File: src/rtl/psk_out_reg.sv
// Output register stage of the PSK phase-accumulator handshake: realigns valid
// ROM addresses to ROM read latency and packs PACK samples per DAC word.
module psk_out_reg #(
    parameter int unsigned          DATA_W      = 12,
    parameter int unsigned          ROM_LATENCY = 2,
    parameter int unsigned          PACK        = 4,
    parameter int unsigned          READY_DELAY = 4,
    parameter logic [DATA_W-1:0]    IDLE_CODE   = 12'h800
) (
    input  logic                     CLK,
    input  logic                     RESET,
    input  logic                     SIGN_START_CALC,
    input  logic                     SIGN_STOP_CALC,
    input  logic [DATA_W-1:0]        ROM_DATA,
    output logic                     OUT_REG_READY,
    output logic [PACK*DATA_W-1:0]   DAC_DATA,
    output logic                     DAC_VALID,
    output logic [31:0]              SAMPLE_COUNT,
    output logic                     GEN_DONE,
    output logic                     ERROR
);

    localparam int unsigned IDX_W = $clog2(PACK);
    localparam logic [PACK*DATA_W-1:0] IDLE_WORD = {PACK{IDLE_CODE}};

    typedef enum logic [2:0] {
        S_IDLE, S_PREP, S_ARMED, S_GAP, S_STREAM, S_DRAIN, S_FLUSH
    } state_t;

    state_t                    state, state_nxt;
    logic                      start_prev;
    logic                      start_rise;
    logic                      addr_valid;
    logic [31:0]               tmr;
    logic [ROM_LATENCY-1:0]    vld_dly;
    logic                      cap;
    logic [IDX_W-1:0]          pack_idx;
    logic [DATA_W-1:0]         lanes [PACK];
    logic [PACK*DATA_W-1:0]    full_word;
    logic [PACK*DATA_W-1:0]    partial_word;

    assign start_rise = SIGN_START_CALC & ~start_prev;
    assign addr_valid = (state == S_STREAM);
    assign cap        = vld_dly[ROM_LATENCY-1];

    always_comb begin
        state_nxt = state;
        case (state)
            S_IDLE:   if (start_rise) state_nxt = S_PREP;
            S_PREP:   if (tmr == READY_DELAY - 1) state_nxt = S_ARMED;
            S_ARMED:  if (!SIGN_START_CALC) state_nxt = S_GAP;
            S_GAP:    state_nxt = S_STREAM;
            S_STREAM: if (SIGN_STOP_CALC) state_nxt = S_DRAIN;
            S_DRAIN:  if (tmr == ROM_LATENCY - 1) state_nxt = S_FLUSH;
            S_FLUSH:  state_nxt = S_IDLE;
            default:  state_nxt = S_IDLE;
        endcase
    end

    // The last lane comes straight from ROM_DATA so a word is registered on its capture edge.
    always_comb begin
        full_word    = '0;
        partial_word = '0;
        for (int unsigned j = 0; j < PACK; j++) begin
            full_word[j*DATA_W +: DATA_W]    = (j == PACK - 1) ? ROM_DATA : lanes[j];
            partial_word[j*DATA_W +: DATA_W] = (j < 32'(pack_idx)) ? lanes[j] : IDLE_CODE;
        end
    end

    always_ff @(posedge CLK) begin
        if (RESET) begin
            state         <= S_IDLE;
            start_prev    <= 1'b1;
            tmr           <= '0;
            vld_dly       <= '0;
            pack_idx      <= '0;
            for (int unsigned i = 0; i < PACK; i++) lanes[i] <= IDLE_CODE;
            OUT_REG_READY <= 1'b0;
            DAC_DATA      <= IDLE_WORD;
            DAC_VALID     <= 1'b0;
            SAMPLE_COUNT  <= '0;
            GEN_DONE      <= 1'b0;
            ERROR         <= 1'b0;
        end else begin
            start_prev    <= SIGN_START_CALC;
            state         <= state_nxt;
            OUT_REG_READY <= (state_nxt == S_ARMED);
            DAC_VALID     <= 1'b0;
            GEN_DONE      <= 1'b0;
            vld_dly       <= (vld_dly << 1) | ROM_LATENCY'(addr_valid);

            if (state_nxt != state) tmr <= '0;
            else if (state == S_PREP || state == S_DRAIN) tmr <= tmr + 1'b1;

            if ((SIGN_STOP_CALC && state != S_STREAM) || (start_rise && state != S_IDLE))
                ERROR <= 1'b1;

            if (cap) begin
                lanes[pack_idx] <= ROM_DATA;
                if (SAMPLE_COUNT != '1) SAMPLE_COUNT <= SAMPLE_COUNT + 1'b1;
                if (pack_idx == IDX_W'(PACK - 1)) begin
                    pack_idx  <= '0;
                    DAC_DATA  <= full_word;
                    DAC_VALID <= 1'b1;
                end else begin
                    pack_idx <= pack_idx + 1'b1;
                end
            end

            case (state)
                S_IDLE, S_PREP, S_ARMED, S_GAP: DAC_DATA <= IDLE_WORD;
                S_FLUSH: begin
                    GEN_DONE <= 1'b1;
                    pack_idx <= '0;
                    if (pack_idx != '0) begin
                        DAC_DATA  <= partial_word;
                        DAC_VALID <= 1'b1;
                    end else begin
                        DAC_DATA  <= IDLE_WORD;
                    end
                end
                default: ;
            endcase

            if (state == S_IDLE && start_rise) begin
                SAMPLE_COUNT <= '0;
                pack_idx     <= '0;
                vld_dly      <= '0;
            end
        end
    end

endmodule

File: config.mk
export PLATFORM = asap7
export DESIGN_NAME = psk_out_reg
export DESIGN_NICKNAME = d
export VERILOG_FILES = /design/src/rtl/psk_out_reg.sv
export SDC_FILE = /design/constraint.sdc
export NUM_CORES = 1
export LEC_CHECK = 0
export ABC_AREA = 1
export BUFFER_PORTS_ARGS = -buffer_cell BUFx3_ASAP7_75t_R
export CAP_MARGIN = 15
export CORE_UTILIZATION = 40
export CORNER = TC
export DETAILED_ROUTE_END_ITERATION = 8
export MAX_ROUTING_LAYER = M5
export SYNTH_ARGS = -nofsm -noshare
export SYNTH_HDL_FRONTEND = slang
export SYNTH_SLANG_ARGS = --single-unit
File: constraint.sdc
# times in ps, capacitances in fF
create_clock -name CLK -period 379 [get_ports CLK]
set_input_delay 0 -clock CLK [delete_from_list [all_inputs] [get_ports CLK]]
set_output_delay 0 -clock CLK [all_outputs]
set_load 10 [all_outputs]
=== After elaboration in Yosys (flattened, before gate mapping) ===
Memories as Yosys holds them, arrays and structs flattened.
Index checks and enable logic that the tools add are counted.

* Add/sub/neg operators: 3
* Order comparisons: 3
* Equality and inequality tests: 13
* Multiplexer cells: 27
* Bitwise logic cells: 3
* Reductions and logical operators: 17

{| class="wikitable"
|+ Operator list
! cell !! number
|-
| $mux 48 || 2
|-
| $pmux 48 s2 || 1
|-
| $add 32x1->32 const B || 2
|-
| $mux 12 || 4
|-
| $mux 36 || 1
|-
| $eq 32x1->1 const B || 1
|-
| $eq 32x2->1 const B || 1
|-
| $ne 32x32->1 const B || 1
|-
| $pmux 3 s6 || 1
|-
| $mux 3 || 5
|-
| $reduce_or 12->1 || 1
|-
| $mux 1 || 11
|-
| $eq 3x2->1 const B || 3
|-
| $eq 3x3->1 const B || 3
|-
| $reduce_bool 3->1 || 3
|-
| $lt 1x2->1 const A || 2
|-
| $mux 2 || 2
|-
| $reduce_and 2->1 || 2
|-
| $reduce_or 2->1 || 2
|-
| $reduce_or 4->1 || 1
|-
| $eq 3x1->1 const B || 1
|-
| $logic_and 1x1->1 || 3
|-
| $logic_not 3->1 || 1
|-
| $ne 3x3->1 || 1
|-
| 10 further kinds || 11
|}

* Register bits: 124
* RAM bits: 48
* Input port bits: 16
* Output and inout port bits: 84
* Word-level logic and storage cells: 78
* Memories kept: 1

{| class="wikitable"
|+ Memories
! name !! words !! bits a word !! rd ports !! clocked after memory_dff !! wr ports !! line !! source
|-
| lanes || 4 || 12 || 3 || 0 || 4 || 38 || <nowiki>logic [DATA_W-1:0] lanes [PACK];</nowiki>
|}

=== Longest topological paths before layout ===
Gate-level depths: netlist (run 1).

* Word-level depth: 6
* Gate-level depth with buffers: 11
* Gate-level depth less buffers: 10

=== Least setup slack after synthesis (run 1) ===
Ideal clock, no wire load.

* Path kind: register to register
* Start point: register SAMPLE_COUNT[0]
* End point: register SAMPLE_COUNT[3]
* Library setup time: 20.2 ps
* Arrival: 276.2 ps
* Required time: 358.8 ps
* Path slack: 82.6 ps
* Stages on the path, launching flop included: 10
* Buffers on the path: 1
* Period minus slack after synthesis: 296.4 ps
* Cell sequence: DFFHQNx1 -> NOR2x2 -> NAND2x2 -> NOR2x2 -> AOI21x1 -> INVx3 -> NAND2x2 -> BUFx6f -> AND3x4 -> OA21x2

* Word-level cells in the longest chain between the ends: 2
* Elaborated cells between the ends (all ways): 3
* Those cells by class: add/sub (1); eq/ne (1); reduce/logical (1)

{| class="wikitable"
|+ RTL lines
! element !! line !! source
|-
| from (decl) || 18 || <nowiki>output logic [31:0] SAMPLE_COUNT,</nowiki>
|-
| from (signal assigned) || 100 || <nowiki>if (SAMPLE_COUNT != '1) SAMPLE_COUNT <= SAMPLE_COUNT + 1'b1;</nowiki>
|-
| parallel branches: the longest is 2 deep, another holds $add 32x1->32 || n/a ||
|}

Parallel ways; which one is timed is not known.
A chain may end at the register's enable or synchronous reset.

=== Worst setup path after layout (run 1) ===
* Start point: register SAMPLE_COUNT[28]
* End point: register SAMPLE_COUNT[6]

* Word-level cells in the longest chain between the ends: 2

{| class="wikitable"
|+ RTL lines
! element !! line
|-
| $ne 32x32->1 || 100
|-
| $reduce_and 2->1 (no source line) || n/a
|}

Every way passes these cells.

==> results of run 1 <==
[registers in the layout, indices dropped and copies added (netlist names)]
register and count:
DAC_VALID 1, OUT_REG_READY 1, DAC_DATA 48, ERROR 1, vld_dly 2, tmr 32
start_prev 1, SAMPLE_COUNT 32, state 3, lanes 36, pack_idx 2, GEN_DONE 1
[power by group through the flow]
stage / clock [mW] / combinational (mW) / sequential, mW
global placement: 0 / 0.0299 / 0.519
global route: 0.518 / 0.0421 / 0.499
CTS: 0.505 / 0.0403 / 0.500
finish: 0.499 / 0.0400 / 0.500
floorplan: 0 / 0.0220 / 0.519
detailed placement: 0 / 0.0299 / 0.519
[cells by family after synthesis]
group	count (synthesis)	synth area share (%)
simple gates	339	29.4
compound gates	175	17.3
flops	160	41.8
buf+inv	217	9.97
xor+xnor	11	1.58
[metal layers]
metal / GRT usage, % / up-vias / wire length, µm
M5: 2.01 / 0 / 62
M2: 19.0 / 4156 / 948
M3: 14.7 / 353 / 1020
M1: - / 3267 / -
M7: - / - / 0
M6: - / 0 / 0
M4: 2.11 / 77 / 164
[cells in the final DEF, fill, tap and decap left out, drive strengths merged, types with 18 or more instances in the layout]
master	Yosys	final
BUF	34	199
AO21	33	33
AND3	46	46
DFFHQN	160	160
AOI21	18	18
AND2	65	65
NAND2	69	69
OA21	24	24
NOR2	97	97
INV	183	189
AO32	57	57
OAI21	19	19
[per-stage QoR]
stage / hold WS, ps / worst slack (ps) / cells
4_1_cts: 5.93 / 43.4 / 1203
3_3_place_gp: 30.0 / 50.1 / 1098
5_1_grt: 5.51 / 24.9 / 1203
6_report: 9.16 / 41.9 / 1203
3_5_place_dp: 30.7 / 45.6 / 1098
2_1_floorplan: 10.4 / 82.6 / 902
[layout make-up]
| cell class | instances | share of cell area (%) |
|---|---|---|
| clock buffer | 18 | 2.83 |
| multi-input combinational | 525 | 40.1 |
| timing repair buffer | 181 | 11.0 |
| sequential | 160 | 34.7 |
| tap | 122 | 2.64 |
| clock inverter | 14 | 2.65 |
| inverter | 183 | 6.11 |
[worst paths after layout]
check | to
max | SAMPLE_COUNT[6]
min | DAC_DATA[47]
max reg2reg | SAMPLE_COUNT[6]
min reg2reg | vld_dly[1]
[worst max-delay path: cells and delay by family, from the launching register on]
family | cells | cell delay (ps)
AOI/OAI and AO/OA | 1 | 30
buffers and inverters | 2 | 44
DFF | 1 | 76
and+or+nand+nor | 7 | 173
==> tab_implementation.tex, run 1 <==
\begin{tabular}{lr}
\hline
Metric & Value \\
\hline
\multicolumn{2}{l}{\textbf{Global route}} \\
\quad Residual overflow from global routing & 0 \\
\quad First-pass GRT wire length & roughly 3.5 mm \\
\quad Number of global-route vias before repair & 7287 \\
\quad Gr usage total & about a tenth \\
\quad Largest net degree at the start of global routing & 54 \\
\multicolumn{2}{l}{\textbf{Status}} \\
\quad Outcome & finished, final reports clean \\
\multicolumn{2}{l}{\textbf{Synthesis}} \\
\quad Largest cells by area after synthesis & DFFHQNx1 (42\%), NOR2x1 (7.0\%), INVx1 (6.7\%) \\
\quad Synth Flop Type & DFFHQNx1 \\
\quad Proportion of synthesized chip area in sequential cells & roughly two fifths \\
\quad Count of warnings emitted by yosys & 1 \\
\quad Most common library cells after synthesis & INVx1 (171), DFFHQNx1 (160), NOR2x1 (90) \\
\quad Distinct cells, synth & 36 \\
\quad Cells after Synth & 902 \\
\quad Leading cell type by number of instances after synthesis & INVx1 \\
\quad Avg Synthesized Cell Area & approximately 0.12 µm² \\
\quad Post-synthesis net count & 918 \\
\quad Share of synthesized flip-flops with an asynchronous set or reset & 0\% \\
\quad Summed instance area of the synthesized netlist & 112 µm² \\
\quad Post-synthesis register bit count & 160 \\
\quad Area share of the leading cell type in the synthesized netlist & 41.8\% \\
\quad Dominant cell type by area after synthesis & DFFHQNx1 \\
\multicolumn{2}{l}{\textbf{CTS}} \\
\quad Clock Path Buffers & 2 \\
\quad Later-pin clock latency in the skew report & between 80 and 90 ps \\
\quad H-tree levels & 4 \\
\quad Hold buffers post-CTS & 73 \\
\quad Number of sinks on the clock net & 160 \\
\quad CTS tree & done \\
\quad Count of instances resized after the clock tree is built & 0 \\
\quad Clock buffers created by TritonCTS & 17 \\
\quad Clock input transition at the sequential cells of the worst setup and hold paths & 19 ps \\
\quad Post-CTS setup-driven buffer insertion count & 0 \\
\quad Root buffer cell & BUFx4 \\
\multicolumn{2}{l}{\textbf{Route}} \\
\quad Routed via count & 7853 \\
\quad Total Wirelength & 2.20 mm \\
\quad Via count normalized by instance count & 6.53 \\
\quad Residual DRC & 0 \\
\quad Avg WL per Cell & 1.83 µm \\
\quad Number of iterations in the first detailed-routing pass & 4 \\
\quad Final ANT Viol Nets & 0 \\
\quad First-iteration detailed-routing DRC count & 158 \\
\multicolumn{2}{l}{\textbf{Power}} \\
\quad Clock group share of total power & 48.0\% \\
\quad Peak supply drop & 3.39 mV \\
\quad Switching fraction of total power & roughly a quarter \\
\quad Share of power burned in registers & 48.1\% \\
\quad Final Total Pwr & 1.04 mW \\
\quad Psw & 276 µW \\
\quad Internal Pwr Total & around 760 µW \\
\quad Pwr Density & 7720 mW/mm² \\
\quad Static leakage & between 100 and 150 nW \\
\quad Share of power burned in combinational logic & 3.9\% \\
\multicolumn{2}{l}{\textbf{Layout}} \\
\quad Utilization after layout & between 40\% and 50\% \\
\quad Antenna Cells & 0 \\
\quad Footprint of the multi-input gates & 53.9 µm² \\
\quad Layout cell share with drive strength beyond 1 & 32.7\% \\
\quad Synthesis-to-finish area growth & 20.4\% \\
\quad Post-route design area & 135 µm² \\
\quad Nets & 1084 \\
\quad Fill cell total of the finished layout & 1416 \\
\quad Reg area & $\sim$47 µm² \\
\multicolumn{2}{l}{\textbf{STA}} \\
\quad Total setup violations reported at the end of the flow & 0 \\
\quad Slew at the pin with the worst max-slew slack & 170 ps \\
\quad RSZ-0062 raised after global routing & false \\
\quad Final Slew Violations & 0 \\
\quad Endpoints failing hold & 0 \\
\quad Top achievable clock speed & 2970 MHz \\
\quad Max-slew headroom at the worst pin & 46.8\% \\
\quad Ratio of final minimum period to clock period & 88.9\% \\
\quad Setup\_tns & 0 ps \\
\quad Setup skew after layout & 8.94 ps \\
\quad Final critical delay including setup and external delays & 337 ps \\
\multicolumn{2}{l}{\textbf{Worst hold path}} \\
\quad Hold Path Cell Cnt & 6 \\
\quad Hold Crit Class & in2reg \\
\quad Startpoint of the tightest hold check path & ROM\_DATA[11] \\
\multicolumn{2}{l}{\textbf{Setup path}} \\
\quad Setup Crit Path Kind & reg2reg \\
\quad Internal reg-to-reg setup slack & 42 ps \\
\quad Launch point of the critical path & SAMPLE\_COUNT[28] \\
\quad Worst path most repeated cell & NOR2x1 \\
\quad Crit path max-delay cell type & DFFHQNx1 \\
\quad Max incr delay on CP & 76 ps \\
\quad Worst EP arrival & 417 ps \\
\quad Capturing element type of the critical path & register \\
\quad Startpoint type of the worst setup path & register \\
\quad Number of cells on the worst reg-to-reg path & 10 \\
\quad CP Data Required Time & 459 ps \\
\quad CP max FO & 16 \\
\quad Chain of cells forming the critical path & NOR2x1 > NAND2x1 > NOR2x1 > AOI21x1 > INVx2 > NAND2x2 > INVx4 > OR3x1 > NAND2x1 > NOR2x1 \\
\quad Critical register-to-register path startpoint & SAMPLE\_COUNT[28] \\
\multicolumn{2}{l}{\textbf{Place}} \\
\quad GPL Wtd Cong & roughly 0.57 \\
\quad Number of port buffers & around 100 \\
\quad Half-perimeter wire length after detailed placement & 1.57 mm \\
\quad Post-DP Area & 122 µm² \\
\multicolumn{2}{l}{\textbf{Die}} \\
\quad IO Pins & 100 \\
\quad Die boundary width & 18.7 µm \\
\quad Std-Cell Core Area & approximately 270 µm² \\
\quad Die footprint & 350 µm² \\
\quad Std cell rows & 61 \\
\quad Starting density of the core & 40.7\% \\
\quad Die boundary height & 18.7 µm \\
\multicolumn{2}{l}{\textbf{Run}} \\
\quad Max-capacitance violation count & 0 \\
\hline
\end{tabular}
Note: power is estimated with default switching activity, not from simulation.
==> run 2: changes to the inputs <==
==> config.mk (replaced) <==
export PLATFORM = asap7
export DESIGN_NAME = psk_out_reg
export DESIGN_NICKNAME = d
export VERILOG_FILES = /design/src/rtl/psk_out_reg.sv
export SDC_FILE = /design/constraint.sdc
export NUM_CORES = 1
export LEC_CHECK = 0
export BUFFER_PORTS_ARGS = -buffer_cell BUFx4_ASAP7_75t_R
export CAP_MARGIN = 15
export CORE_UTILIZATION = 40
export CORNER = TC
export DETAILED_ROUTE_END_ITERATION = 8
export MAX_ROUTING_LAYER = M5
export SETUP_SLACK_MARGIN = 10.0
export SYNTH_ARGS = -nofsm -noshare
export SYNTH_HDL_FRONTEND = slang
export SYNTH_SLANG_ARGS = --single-unit
==> run 2 against run 1 <==
Non-clock buffer count did not move. Clock skew fell by 1.4 ps. Wire length fell by 4.0%. Hold slack got worse by 4.1 ps. Synthesized cell count fell by 11%. Largest cell class unchanged. Highest routed layer unchanged.
==> tab_implementation.tex, run 2 <==
\begin{tabular}{lr}
\hline
Metric & Value \\
\hline
\multicolumn{2}{l}{\textbf{Die}} \\
\quad Die footprint & around 340 µm² \\
\quad IO Pins & 100 \\
\quad Die boundary height & 18.4 µm \\
\quad Std-Cell Core Area & 265 µm² \\
\quad Std cell rows & 60 \\
\quad Die boundary width & between 15 and 20 µm \\
\quad Starting density of the core & 40.6\% \\
\multicolumn{2}{l}{\textbf{Setup path}} \\
\quad CP max FO & 23 \\
\quad Worst EP arrival & 422 ps \\
\quad Number of cells on the worst reg-to-reg path & 6 \\
\quad Worst path most repeated cell & AND4x1 \\
\quad Setup Crit Path Kind & reg2reg \\
\quad CP Data Required Time & around 460 ps \\
\quad Internal reg-to-reg setup slack & roughly 36 ps \\
\quad Capturing element type of the critical path & register \\
\quad Terminus of the critical flop-to-flop path & tmr[2] \\
\quad Startpoint type of the worst setup path & register \\
\quad Chain of cells forming the critical path & AND4x1 > AND5x1 > AND4x1 > AOI211x1 > BUFx6f > AND2x2 \\
\quad Crit path max-delay cell type & DFFHQNx1 \\
\quad Max incr delay on CP & 72 ps \\
\quad Critical register-to-register path startpoint & tmr[6] \\
\multicolumn{2}{l}{\textbf{Route}} \\
\quad Wire length on M3 & 967 µm \\
\quad Residual DRC & 0 \\
\quad Wire length on M4 & 116 µm \\
\quad Via count normalized by instance count & between 6 and 7 \\
\quad Total Wirelength & 2.11 mm \\
\quad Routed length on M2 & 983 µm \\
\quad Routed via count & 7384 \\
\quad Avg WL per Cell & 1.95 µm \\
\quad First-iteration detailed-routing DRC count & 167 \\
\quad Number of iterations in the first detailed-routing pass & 4 \\
\quad Final ANT Viol Nets & 0 \\
\multicolumn{2}{l}{\textbf{Place}} \\
\quad Number of port buffers & between 90 and 100 \\
\quad Half-perimeter wire length after detailed placement & 1.46 mm \\
\quad GPL Wtd Cong & 0.572 \\
\multicolumn{2}{l}{\textbf{STA}} \\
\quad Final critical delay including setup and external delays & 343 ps \\
\quad Setup\_tns & 0 ps \\
\quad RSZ-0062 raised after global routing & false \\
\quad Slew at the pin with the worst max-slew slack & 151 ps \\
\quad Max-slew headroom at the worst pin & between 50\% and 60\% \\
\quad Endpoints failing hold & 0 \\
\quad Setup skew after layout & about 7.5 ps \\
\quad Ratio of final minimum period to clock period & approximately nine tenths \\
\quad Total setup violations reported at the end of the flow & 0 \\
\quad Final Slew Violations & 0 \\
\quad Top achievable clock speed & 2910 MHz \\
\multicolumn{2}{l}{\textbf{Worst hold path}} \\
\quad Hold Path Cell Cnt & 5 \\
\quad Hold Crit Class & in2reg \\
\quad Startpoint of the tightest hold check path & ROM\_DATA[11] \\
\quad Worst Hold Endpoint & lanes[2][11] \\
\multicolumn{2}{l}{\textbf{Power}} \\
\quad Final Total Pwr & 984 µW \\
\quad Peak supply drop & 5.97 mV \\
\quad Static leakage & 133 nW \\
\quad Pwr Density & 7590 mW/mm² \\
\multicolumn{2}{l}{\textbf{Global route}} \\
\quad Residual overflow from global routing & 0 \\
\quad Gr usage total & roughly 10\% \\
\quad First-pass GRT wire length & 3.44 mm \\
\quad Number of global-route vias before repair & 6862 \\
\quad Largest net degree at the start of global routing & 56 \\
\multicolumn{2}{l}{\textbf{Synthesis}} \\
\quad Leading cell type by number of instances after synthesis & DFFHQNx1 \\
\quad Avg Synthesized Cell Area & 0.134 µm² \\
\quad Proportion of synthesized chip area in sequential cells & 43.4\% \\
\quad Most common library cells after synthesis & DFFHQNx1 (160), INVx1 (99), AND2x2 (55) \\
\quad Dominant cell type by area after synthesis & DFFHQNx1 \\
\quad Share of synthesized flip-flops with an asynchronous set or reset & 0\% \\
\quad Post-synthesis register bit count & 160 \\
\quad Post-synthesis net count & 816 \\
\quad Summed instance area of the synthesized netlist & 108 µm² \\
\quad Cells after Synth & 800 \\
\quad Area share of the leading cell type in the synthesized netlist & 43.4\% \\
\quad Count of warnings emitted by yosys & 1 \\
\quad Distinct cells, synth & 37 \\
\quad Synth Flop Type & DFFHQNx1 \\
\quad Largest cells by area after synthesis & DFFHQNx1 (43\%), OAI21x1 (5.3\%), OA21x2 (4.7\%) \\
\multicolumn{2}{l}{\textbf{Layout}} \\
\quad Synthesis-to-finish area growth & 20.5\% \\
\quad Nets & 965 \\
\quad Register ranked first by flip-flop count & DAC\_DATA \\
\quad Layout cell share with drive strength beyond 1 & roughly two fifths \\
\quad Largest registers ranked by flip-flop count & DAC\_DATA: 48 flops, lanes: 36 flops \\
\quad Antenna Cells & 0 \\
\quad Commonest non-fill, non-tap cells in the layout & DFFHQNx1 (160), BUFx4 (100), INVx1 (99), BUFx2 (59), AND2x2 (55) \\
\quad Number of flip-flops under the largest register name & 48 \\
\quad Most common cell after layout, fill and taps aside & DFFHQNx1 \\
\quad Fill cell total of the finished layout & roughly 1400 \\
\multicolumn{2}{l}{\textbf{Status}} \\
\quad Outcome & finished, final reports clean \\
\multicolumn{2}{l}{\textbf{Run}} \\
\quad Max-capacitance violation count & 0 \\
\multicolumn{2}{l}{\textbf{CTS}} \\
\quad Clock Path Buffers & 2 \\
\quad H-tree levels & 4 \\
\quad Root buffer cell & BUFx4 \\
\quad Number of sinks on the clock net & 160 \\
\quad CTS tree & done \\
\quad Clock buffers created by TritonCTS & 17 \\
\quad Clock input transition at the sequential cells of the worst setup and hold paths & 19 ps \\
\quad Later-pin clock latency in the skew report & 87 ps \\
\hline
\end{tabular}
-- run 2: changes by cell type after synthesis, sizes merged, moves of 30 or more --
cell / previous run / this run
AO32: 57 / 2
INV: 183 / 99
NAND2: 69 / 29
NOR2: 97 / 18
OAI21: 19 / 49
OR3: 17 / 51
-- run 2: kinds of logic (layout without fill, tap and decap cells) --
| logic type | count (synthesis) | in the layout | share of synthesized area (%) |
|---|---|---|---|
| AO/OA/AOI/OAI | 201 | 201 | 22.4 |
| AND/OR/NAND/NOR | 272 | 272 | 24.0 |
| buffers and inverters | 150 | 312 | 7.66 |
| flip-flops | 160 | 160 | 43.4 |
| XOR/XNOR | 17 | 17 | 2.53 |
-- run 2: metrics by stage --
step | setup slack (ps) | hold slack (ps) | util, % | instances | instance area (µm²)
after global routing | 23.2 | 0.0797 | 48.9 | 1082 | 130
after detailed placement | 38.6 | 28.0 | 45.1 | 991 | 119
after CTS | 39.1 | 2.21 | 48.9 | 1081 | 130
after global placement | 41.6 | 28.1 | 45.1 | 991 | 119
final | 35.7 | 5.02 | 48.9 | 1082 | 130
after floorplan | 46.1 | 10.7 | - | 800 | 108
-- run 2: layout make-up --
class	instances	area, µm²	share of cell area, %
Clock inverter	13	2.25	1.73
Tap cell	120	3.50	2.70
Sequential cell	160	46.7	36.0
Timing Repair Buffer	181	16.5	12.8
Clock buffer	19	3.69	2.84
Multi-Input combinational cell	490	52.7	40.6
Inverter	99	4.33	3.34
-- run 2: worst max-delay path, delay by kind of cell (launching register included) --
family	cells	cell delay, ps
AOI/OAI and AO/OA	1	57
buffers and inverters	1	46
DFF	1	72
and+or+nand+nor	4	152
-- run 2: power breakdown --
part           total, mW  internal [mW]  switching [mW]  leakage, nW
Combinational     0.0364         0.0157          0.0206         90.9
Clock              0.446          0.223           0.223         7.30
Sequential         0.502          0.501         0.00120         34.9
Total              0.984          0.740           0.244          133
-- run 2: metal layers --
layer	share of wire, %	vias to the layer above	global-route usage, %
M1	-	3058	-
M2	47	3991	19.7
M3	46	281	14.2
M4	5.5	54	1.84
M5	2.1	0	2.03
M6	0	0	-
M7	0	-	-
-- run 2: timing repair --
action	4_1_cts	5_1_grt
hold buffers	58	1
endpoints found under the hold margin	60	2
setup buffers	0	0
resized for setup	0	0
-- run 2: worst max path at each step --
stage,slack (ps),to,cells past startpoint,start
6_report,36,tmr[2],6,tmr[6]
5_1_grt,23,tmr[2],6,tmr[6]
4_1_cts,39,SAMPLE_COUNT[23],5,SAMPLE_COUNT[2]
3_5_place_dp,39,SAMPLE_COUNT[23],5,SAMPLE_COUNT[2]
3_3_place_gp,42,SAMPLE_COUNT[23],5,SAMPLE_COUNT[2]
2_1_floorplan,46,SAMPLE_COUNT[24],7,SAMPLE_COUNT[2]
==> run 3: changes to the inputs <==
--- a/config.mk
+++ b/config.mk
@@ -5,11 +5,11 @@
 export SDC_FILE = /design/constraint.sdc
 export NUM_CORES = 1
 export LEC_CHECK = 0
-export BUFFER_PORTS_ARGS = -buffer_cell BUFx4_ASAP7_75t_R
 export CAP_MARGIN = 15
 export CORE_UTILIZATION = 40
 export CORNER = TC
 export DETAILED_ROUTE_END_ITERATION = 8
+export DONT_BUFFER_PORTS = 1
 export MAX_ROUTING_LAYER = M5
 export SETUP_SLACK_MARGIN = 10.0
 export SYNTH_ARGS = -nofsm -noshare
==> run 3 against run 2 <==
Maximum frequency decreased by 2.3%. Clock skew decreased by 1.3 ps. Die area unchanged.
==> tab_implementation.tex, run 3 (synthesis gave the netlist of run 2 again) <==
\begin{tabular}{lr}
\hline
Metric & Value \\
\hline
\multicolumn{2}{l}{\textbf{Route}} \\
\quad Topmost layer with routed signal wires & M5 \\
\quad Wire length on M4 & 190 µm \\
\quad Via count normalized by instance count & 7.29 \\
\quad Wire length on M3 & about 1.1 mm \\
\quad Routed length on M2 & 894 µm \\
\quad Final ANT Viol Nets & 0 \\
\quad Number of iterations in the first detailed-routing pass & 4 \\
\quad Residual DRC & 0 \\
\quad Total Wirelength & $\sim$2.2 mm \\
\quad Routed via count & 7402 \\
\quad First-iteration detailed-routing DRC count & $\sim$160 \\
\quad Avg WL per Cell & about 2.2 µm \\
\multicolumn{2}{l}{\textbf{Layout}} \\
\quad Post-route design area & 123 µm² \\
\quad Largest registers ranked by flip-flop count & DAC\_DATA: 48 flops, lanes: 36 flops \\
\quad Register ranked first by flip-flop count & DAC\_DATA \\
\quad Antenna Cells & 0 \\
\quad Layout cell share with drive strength beyond 1 & 34.8\% \\
\quad Utilization after layout & 46.4\% \\
\quad Number of flip-flops under the largest register name & 48 \\
\quad Nets & 900 \\
\quad Final cell count without fillers & 1016 \\
\quad Synthesis-to-finish area growth & 14.2\% \\
\quad Most common cell after layout, fill and taps aside & DFFHQNx1 \\
\quad Commonest non-fill, non-tap cells in the layout & DFFHQNx1 (160), BUFx2 (103), INVx1 (99), AND2x2 (55), OR3x1 (51) \\
\multicolumn{2}{l}{\textbf{Setup path}} \\
\quad Launch point of the critical path & state[0] \\
\quad Family with the most delay on the worst path & buffers and inverters \\
\quad Internal reg-to-reg setup slack & roughly 28 ps \\
\quad CP max FO & 32 \\
\quad Capturing element type of the critical path & register \\
\quad Critical register-to-register path startpoint & state[0] \\
\quad Worst EP arrival & 421 ps \\
\quad Crit path max-delay cell type & DFFHQNx1 \\
\quad Chain of cells forming the critical path & INVx1 > OA21x2 > OR5x1 > AOI211x1 > BUFx3 > AND4x1 \\
\quad Terminus of the critical flop-to-flop path & tmr[26] \\
\quad Startpoint type of the worst setup path & register \\
\quad Depth of the critical timing path with buffers and inverters included & 6 \\
\quad CP Data Required Time & 449 ps \\
\quad Setup Crit Path Kind & reg2reg \\
\quad Number of buffers and inverters on the critical path & 2 \\
\quad Number of cells on the worst reg-to-reg path & 6 \\
\quad Max incr delay on CP & 91 ps \\
\multicolumn{2}{l}{\textbf{Global route}} \\
\quad Largest net degree at the start of global routing & 48 \\
\quad Gr usage total & 10.5\% \\
\quad Residual overflow from global routing & 0 \\
\quad Number of global-route vias before repair & 7014 \\
\quad First-pass GRT wire length & 3.56 mm \\
\multicolumn{2}{l}{\textbf{Place}} \\
\quad Setup WS pre-CTS & 33.6 ps \\
\quad Half-perimeter wire length after detailed placement & 1.50 mm \\
\quad Number of port buffers & 0 \\
\quad Number of placed cells counting well taps & 881 \\
\quad Post-DP Area & 108 µm² \\
\quad GPL Wtd Cong & 0.573 \\
\multicolumn{2}{l}{\textbf{STA}} \\
\quad Worst hold slack across all endpoints & 8.88 ps \\
\quad RSZ-0062 raised after global routing & false \\
\quad Slew at the pin with the worst max-slew slack & 251 ps \\
\quad Ratio of final minimum period to clock period & 92.7\% \\
\quad Endpoints failing hold & 0 \\
\quad Final setup margin & 27.8 ps \\
\quad Final Slew Violations & 0 \\
\quad Max-slew headroom at the worst pin & between 20\% and 30\% \\
\quad Final critical delay including setup and external delays & 351 ps \\
\quad Top achievable clock speed & $\sim$2800 MHz \\
\quad Setup\_tns & 0 ps \\
\quad Total setup violations reported at the end of the flow & 0 \\
\quad Setup skew after layout & 6.22 ps \\
\multicolumn{2}{l}{\textbf{Die}} \\
\quad Std-Cell Core Area & roughly 270 µm² \\
\quad IO Pins & 100 \\
\quad Die boundary height & between 15 and 20 µm \\
\quad Die boundary width & 18.4 µm \\
\quad Std cell rows & 60 \\
\quad Die footprint & 339 µm² \\
\quad Starting density of the core & 40.6\% \\
\multicolumn{2}{l}{\textbf{Worst hold path}} \\
\quad Hold Crit Class & in2reg \\
\quad Startpoint of the tightest hold check path & RESET \\
\quad Worst Hold Endpoint & OUT\_REG\_READY \\
\quad Hold Path Cell Cnt & 2 \\
\multicolumn{2}{l}{\textbf{Power}} \\
\quad Static leakage & 116 nW \\
\quad Pwr Density & just over 8000 mW/mm² \\
\quad Final Total Pwr & 1.02 mW \\
\quad Peak supply drop & 4.13 mV \\
\multicolumn{2}{l}{\textbf{Run}} \\
\quad Max-capacitance violation count & 0 \\
\multicolumn{2}{l}{\textbf{CTS}} \\
\quad Clock buffers created by TritonCTS & 17 \\
\quad Later-pin clock latency in the skew report & 86 ps \\
\quad Root buffer cell & BUFx4 \\
\quad H-tree levels & 4 \\
\quad CTS tree & done \\
\quad Post-CTS setup-driven buffer insertion count & 0 \\
\quad Clock Path Buffers & 2 \\
\quad Clock input transition at the sequential cells of the worst setup and hold paths & around 19 ps \\
\quad Number of sinks on the clock net & 160 \\
\multicolumn{2}{l}{\textbf{Status}} \\
\quad Outcome & finished, final reports clean \\
\hline
\end{tabular}
==> run 3: cell count changes in the layout (fill, tap and decap cells not counted), sizes merged <==
cell,change
BUF,-65
INV,-4
CKINVDC,+3
==> run 3: worst max path at each step <==
stage	to
2_1_floorplan	SAMPLE_COUNT[24]
3_3_place_gp	tmr[26]
3_5_place_dp	tmr[26]
6_report	tmr[26]
5_1_grt	tmr[26]
4_1_cts	tmr[26]
==> run 3: worst register-to-register path, delay by kind of cell (launching register included) <==
| kind | cells | stage delay (ps) |
|---|---|---|
| AOI/OAI and AO/OA | 2 | 50 |
| buffers and inverters | 2 | 94 |
| DFF | 1 | 91 |
| and+or+nand+nor | 2 | 103 |
==> run 3: where the power goes <==
part / leakage, nW / switching, mW / internal [mW]
combinational: 72.5 / 0.0208 / 0.0134
sequential: 34.9 / 0.00139 / 0.500
clock: 8.07 / 0.222 / 0.258
total: 116 / 0.244 / 0.771
==> run 3: layout make-up <==
class	count	area, µm²
Fill cell	1279	142
Multi-Input combinational cell	490	52.7
Sequential cell	160	46.7
Timing Repair Buffer	116	8.73
Inverter	99	4.33
Clock buffer	19	4.24
Tap cell	120	3.50
Clock inverter	12	2.71
==> run 3: per-layer routing <==
layer | vias to the layer above | global-route usage [%]
M7 | - | -
M6 | 0 | -
M5 | 0 | 2.01
M4 | 61 | 2.83
M3 | 382 | 16.3
M2 | 4032 | 18.1
M1 | 2927 | -
==> run 3: timing repair <==
item | in CTS | in global routing
endpoints found under the hold margin | 90 | 0
setup endpoints to repair | 0 | 0
hold buffers | 104 | 0
